**config.mk**
```make
export PLATFORM = ihp-sg13g2
export DESIGN_NAME = output_switch_ctrl
export DESIGN_NICKNAME = d
export VERILOG_FILES = /design/src/rtl/output_switch_ctrl.sv
export SDC_FILE = /design/constraint.sdc
export NUM_CORES = 1
export LEC_CHECK = 0
export BUFFER_PORTS_ARGS = -buffer_cell sg13g2_buf_2
export CAP_MARGIN = 20
export CELL_PAD_IN_SITES_DETAIL_PLACEMENT = 1
export CELL_PAD_IN_SITES_GLOBAL_PLACEMENT = 2
export CORE_UTILIZATION = 38
export CTS_CLUSTER_DIAMETER = 50
export DETAILED_ROUTE_END_ITERATION = 12
export GPL_ROUTABILITY_DRIVEN = 0
export HOLD_SLACK_MARGIN = 0.05
export PLACE_DENSITY_LB_ADDON = 0.1
export SYNTH_ARGS = -nofsm -noshare
export SYNTH_HDL_FRONTEND = slang
export SYNTH_SLANG_ARGS = --single-unit
```
**constraint.sdc**
```tcl
create_clock -name CLK -period 1.2 [get_ports CLK]
set_input_delay 0 -clock CLK [delete_from_list [all_inputs] [get_ports CLK]]
set_output_delay 0 -clock CLK [all_outputs]
set_load 0.01 [all_outputs]
```
**src/rtl/output_switch_ctrl.sv**
```systemverilog
// output_switch_ctrl: debounced, gap-aware channel switch sequencer for the
// 4-channel TS output selector. Changes SELECT only between packets (or after
// a timeout), issues a fixed-length downstream reset, then hunts for the
// first packet sync on the new channel before reporting LOCKED.
module output_switch_ctrl #(
    parameter int unsigned DEBOUNCE_CYCLES = 1000,
    parameter int unsigned RESET_CYCLES    = 16,
    parameter int unsigned TIMEOUT_CYCLES  = 65535,
    parameter int unsigned CNT_W           = 16
) (
    input  logic       CLK,
    input  logic       RST,
    input  logic [1:0] SW,
    input  logic [3:0] D_VALID_BUS,
    input  logic [3:0] P_SYNC_BUS,
    output logic [1:0] SELECT,
    output logic       RESET_ON_CHANGE_OUT,
    output logic       LOCKED,
    output logic       TIMEOUT_ERR
);

    localparam logic [CNT_W-1:0] DEB_LAST = CNT_W'(DEBOUNCE_CYCLES - 1);
    localparam logic [CNT_W-1:0] RST_LAST = CNT_W'(RESET_CYCLES - 1);
    localparam logic [CNT_W-1:0] TO_LAST  = CNT_W'(TIMEOUT_CYCLES - 1);

    typedef enum logic [1:0] {
        IDLE,
        WAIT_GAP,
        RST_PULSE,
        WAIT_SYNC
    } state_t;

    logic [1:0]       sw_m;
    logic [1:0]       sw_s;
    logic [1:0]       cand;
    logic [CNT_W-1:0] deb_cnt;
    logic [1:0]       req;

    state_t           state;
    state_t           state_n;
    logic [1:0]       target;
    logic [1:0]       target_n;
    logic [CNT_W-1:0] timer;
    logic [CNT_W-1:0] timer_n;
    logic [1:0]       select_n;
    logic             roc_n;
    logic             locked_n;
    logic             terr_n;

    logic             cur_valid;
    logic             cur_sync;

    assign cur_valid = D_VALID_BUS[SELECT];
    assign cur_sync  = P_SYNC_BUS[SELECT];

    // Two-flop synchronizer for the asynchronous front-panel switch
    always_ff @(posedge CLK or negedge RST) begin
        if (!RST) begin
            sw_m <= '0;
            sw_s <= '0;
        end else begin
            sw_m <= SW;
            sw_s <= sw_m;
        end
    end

    // Debounce: accept a switch value after it has been stable long enough
    always_ff @(posedge CLK or negedge RST) begin
        if (!RST) begin
            cand    <= '0;
            deb_cnt <= '0;
            req     <= '0;
        end else if (sw_s != cand) begin
            cand    <= sw_s;
            deb_cnt <= '0;
        end else if (deb_cnt == DEB_LAST) begin
            req <= cand;
        end else begin
            deb_cnt <= deb_cnt + CNT_W'(1);
        end
    end

    // FSM state and registered outputs
    always_ff @(posedge CLK or negedge RST) begin
        if (!RST) begin
            state               <= WAIT_SYNC;
            target              <= '0;
            timer               <= '0;
            SELECT              <= '0;
            RESET_ON_CHANGE_OUT <= 1'b0;
            LOCKED              <= 1'b0;
            TIMEOUT_ERR         <= 1'b0;
        end else begin
            state               <= state_n;
            target              <= target_n;
            timer               <= timer_n;
            SELECT              <= select_n;
            RESET_ON_CHANGE_OUT <= roc_n;
            LOCKED              <= locked_n;
            TIMEOUT_ERR         <= terr_n;
        end
    end

    // Next-state and next-output logic; the timer restarts on every state entry
    always_comb begin
        state_n  = state;
        target_n = target;
        timer_n  = timer + CNT_W'(1);
        select_n = SELECT;
        roc_n    = RESET_ON_CHANGE_OUT;
        locked_n = LOCKED;
        terr_n   = 1'b0;

        case (state)
            IDLE: begin
                timer_n = '0;
                if (req != SELECT) begin
                    target_n = req;
                    locked_n = 1'b0;
                    state_n  = WAIT_GAP;
                end
            end

            WAIT_GAP: begin
                if (!cur_valid || timer == TO_LAST) begin
                    // Exit with data still valid means the gap never came
                    terr_n   = cur_valid;
                    select_n = target;
                    roc_n    = 1'b1;
                    state_n  = RST_PULSE;
                    timer_n  = '0;
                end
            end

            RST_PULSE: begin
                if (timer == RST_LAST) begin
                    roc_n   = 1'b0;
                    state_n = WAIT_SYNC;
                    timer_n = '0;
                end
            end

            WAIT_SYNC: begin
                if (req != SELECT) begin
                    // Output is already unlocked, so re-target without a gap wait
                    target_n = req;
                    select_n = req;
                    roc_n    = 1'b1;
                    state_n  = RST_PULSE;
                    timer_n  = '0;
                end else if (cur_sync && cur_valid) begin
                    locked_n = 1'b1;
                    state_n  = IDLE;
                    timer_n  = '0;
                end else if (timer == TO_LAST) begin
                    terr_n  = 1'b1;
                    timer_n = '0;
                end
            end

            default: begin
                state_n = WAIT_SYNC;
                timer_n = '0;
            end
        endcase
    end

endmodule

```
==> impl_metrics.ini <==
[synthesis]
syn_area_um2 = 4310
post_synth.cell_area_avg_um2 = 19.0
synth_flop_cell = dfrbpq_1
synthCells = 227
synth_cell_types = 29
ys_seq_area_share_pct = 55.7
synth.ff_latch_count = 49
syn_nets = 239
number_of_warnings_reported_in_the_yosys_synthesis_log = 1

[clocking]
tritoncts = built
cts_made_buffers = 9
clkSlewWorstSetupHoldPaths_ns = 0.05
htree_levels = 3
clkSinkCount = 49
clockBufferDepth = 2
cts_root_buffer = buf_4
clk-insertion-delay-late_ns = 0.24

[drt]
antenna_violating_nets_post_route = 0
post_drt_via_cell_ratio = 5.67
route.metal4.wl_um = 2
wl_metal3_mm = 2.91
num_vias = 1808
first_iteration_detailed_routing_drc_count = 107
first_pass_iteration_count_of_the_detailed_router = 4
avgRoutedWirePerCell_um = 22.3
post-route-drc-count = 0
postRouteWirelength_mm = 7.12
metal2_length_mm = 4.21

[sta]
final.period_utilization_pct = 100
report.final.hold_viol_count = 0
timing.fmax_mhz = 830
finalSetupViolations = 1
fin_skew_ns = 0.00803
unrepaired_setup_endpoints_after_global_routing = true
worst_slew_pin_slew_ns = 0.257
drv_fanout = 0
post-route-worst-setup-slack_ns = -0.00478
min_period_ns = 1.20
whs_ns = 0.199
slew_headroom_pct = 89.8
slew_viol_final = 0

[status]
outcome = finished with violations
violations_in_the_final_reports = setup timing

[floorplan]
floorplan.rows = 27
die_w_um = 141
num_tap_cells = 0
floorplan.core_area_um2 = 10800
floorplan.initialDensity_pct = 39.8
die-area_um2 = 20000
pin_count = 17
fp.dieH_um = 141

[final_layout]
antennaDiodeCount = 0
layoutNonFillerInstCount = 319
syn2layout_area_growth_pct = 19.9
layout-drive-gt1-share_pct = 19.4
final_design_area_no_fill_um2 = 5170
layout_commonest_cell = buf_1
design.final.nets = 326
final_util_pct = 47.7
final_cell_mix = buf_1 (50), dfrbpq_1 (47), nor2_1 (27)

[worst_setup_path]
worst_ep_required_time_ns = 1.30
timing.critical_path.to_type = register
worst_ep_arrival_time_ns = 1.31
start_kind = register
setup.reg_to_reg.worst_slack_ns = -0.005
r2r.worst_path.cells = 10
r2r_start = SELECT[0]$_DFFE_PN0P_
timing.setup.critical_path_class = reg -> reg
worst-path-max-fanout = 4
r2r-end = state[1]$_DFFE_PN1P_

[run]
max_cap_viol_count = 0

[min_path]
hold_end = sw_s[0]$_DFF_PN0_
holdCritStartpoint = sw_m[0]$_DFF_PN0_
holdPathStages = 0
hold_path_class = reg -> reg

[placed_design]
buffer_ports.inserted = 16
place_ws_ns = 0.00204
post-dp-hpwl_mm = 5.37
dp_cells = 289
dpl-instance-area_um2 = 4770

[power]
cellLeakagePower_nw = 350
p_per_area_nw_per_um2 = 685
irDropWorstVdd_v = 0.0132

[global_route]
globalRoute.totalOverflow = 0
initial_antenna_violation_count = 0
grt_pass1_wl_mm = 12.0
grt_max_degree = 9
grt_pass1_vias = 1988
grt_use_total_pct = 5.32
stage by stage:
step | power, mW | setup TNS [ns]
after floorplan | 2.72 | 0
final | 3.54 | -0.00478
after CTS | 3.54 | 0
after global routing | 3.71 | -1.70
after detailed placement | 2.82 | 0
after global placement | 2.82 | 0
synth_stat cells, types with 3 or more instances:
cell	count	area, um^2
nor4_1	8	87.1
nand4_1	9	98.0
xor2_1	19	276
nor2_2	10	109
inv_1	8	43.5
mux2_1	7	127
a21oi_1	8	72.6
o21ai_1	6	54.4
dfrbpq_1	49	2400
nor3_1	5	45.4
buf_1	3	21.8
nand3_1	13	118
nand2_1	19	138
xnor2_1	11	160
nor2_1	31	225
and2_1	3	27.2
how the worst max path moves through the flow:
stage,start,to,cells past startpoint
floorplan,SELECT[0]$_DFFE_PN0P_,timer[9]$_DFF_PN0_,7
global placement,SELECT[0]$_DFFE_PN0P_,timer[5]$_DFF_PN0_,7
detailed placement,SELECT[0]$_DFFE_PN0P_,timer[5]$_DFF_PN0_,6
CTS,SELECT[0]$_DFFE_PN0P_,timer[5]$_DFF_PN0_,7
global route,timer[1]$_DFF_PN0_,timer[4]$_DFF_PN0_,7
finish,SELECT[0]$_DFFE_PN0P_,state[1]$_DFFE_PN1P_,10
what timing repair did:
action,CTS,global route
hold buffers,3,0
resized for setup,4,16
setup buffers,2,9
setup endpoints to repair,14,27
pin swaps,2,6
endpoints found under the hold margin,5,0
worst max-delay path: stages (launching register included):
cell	delay (ns)
dfrbpq_2	0.21
mux4_1	0.21
buf_1	0.07
buf_1	0.07
buf_1	0.06
buf_1	0.06
buf_1	0.06
buf_1	0.07
nand2_2	0.05
or4_1	0.16
o21ai_1	0.05
power by group:
| part | switching [mW] | internal (mW) |
|---|---|---|
| logic | 0.255 | 0.217 |
| registers | 0.0577 | 2.34 |
| clock network | 0.378 | 0.294 |
registers in the layout, indices dropped and copies added, names as in the netlist, 2 cells and up:
register  count
SELECT        2
sw_s          2
deb_cnt      16
req           2
sw_m          2
cand          2
state         2
target        2
timer        16
per-layer routing:
metal / share of wire, % / track usage [%] / vias to the layer above
Metal4: 0.028 / 0 / 0
Metal1: - / - / 1001
Metal5: 0 / 0 / -
Metal3: 41 / 8.17 / 2
Metal2: 59 / 13.7 / 805
layout make-up:
| class | instances | area (um^2) |
|---|---|---|
| Timing Repair Buffer | 81 | 706 |
| Clock buffer | 9 | 131 |
| Sequential cell | 49 | 2400 |
| Inverter | 8 | 43.5 |
| Clock inverter | 7 | 38.1 |
| Fill cell | 726 | 5660 |
| Multi-Input combinational cell | 165 | 1840 |
cells by family (layout without fill, tap and decap cells):
family | count (synthesis) | in the layout | share of synthesized area [%]
and+or+nand+nor | 108 | 108 | 22.2
DFF | 49 | 49 | 55.7
xor gates and xnor gates | 30 | 30 | 10.1
AOI/OAI and AO/OA | 17 | 17 | 3.92
buffers and inverters | 13 | 105 | 2.91
muxes | 10 | 10 | 5.18
No activity file was read; power rests on OpenSTA's default activity.
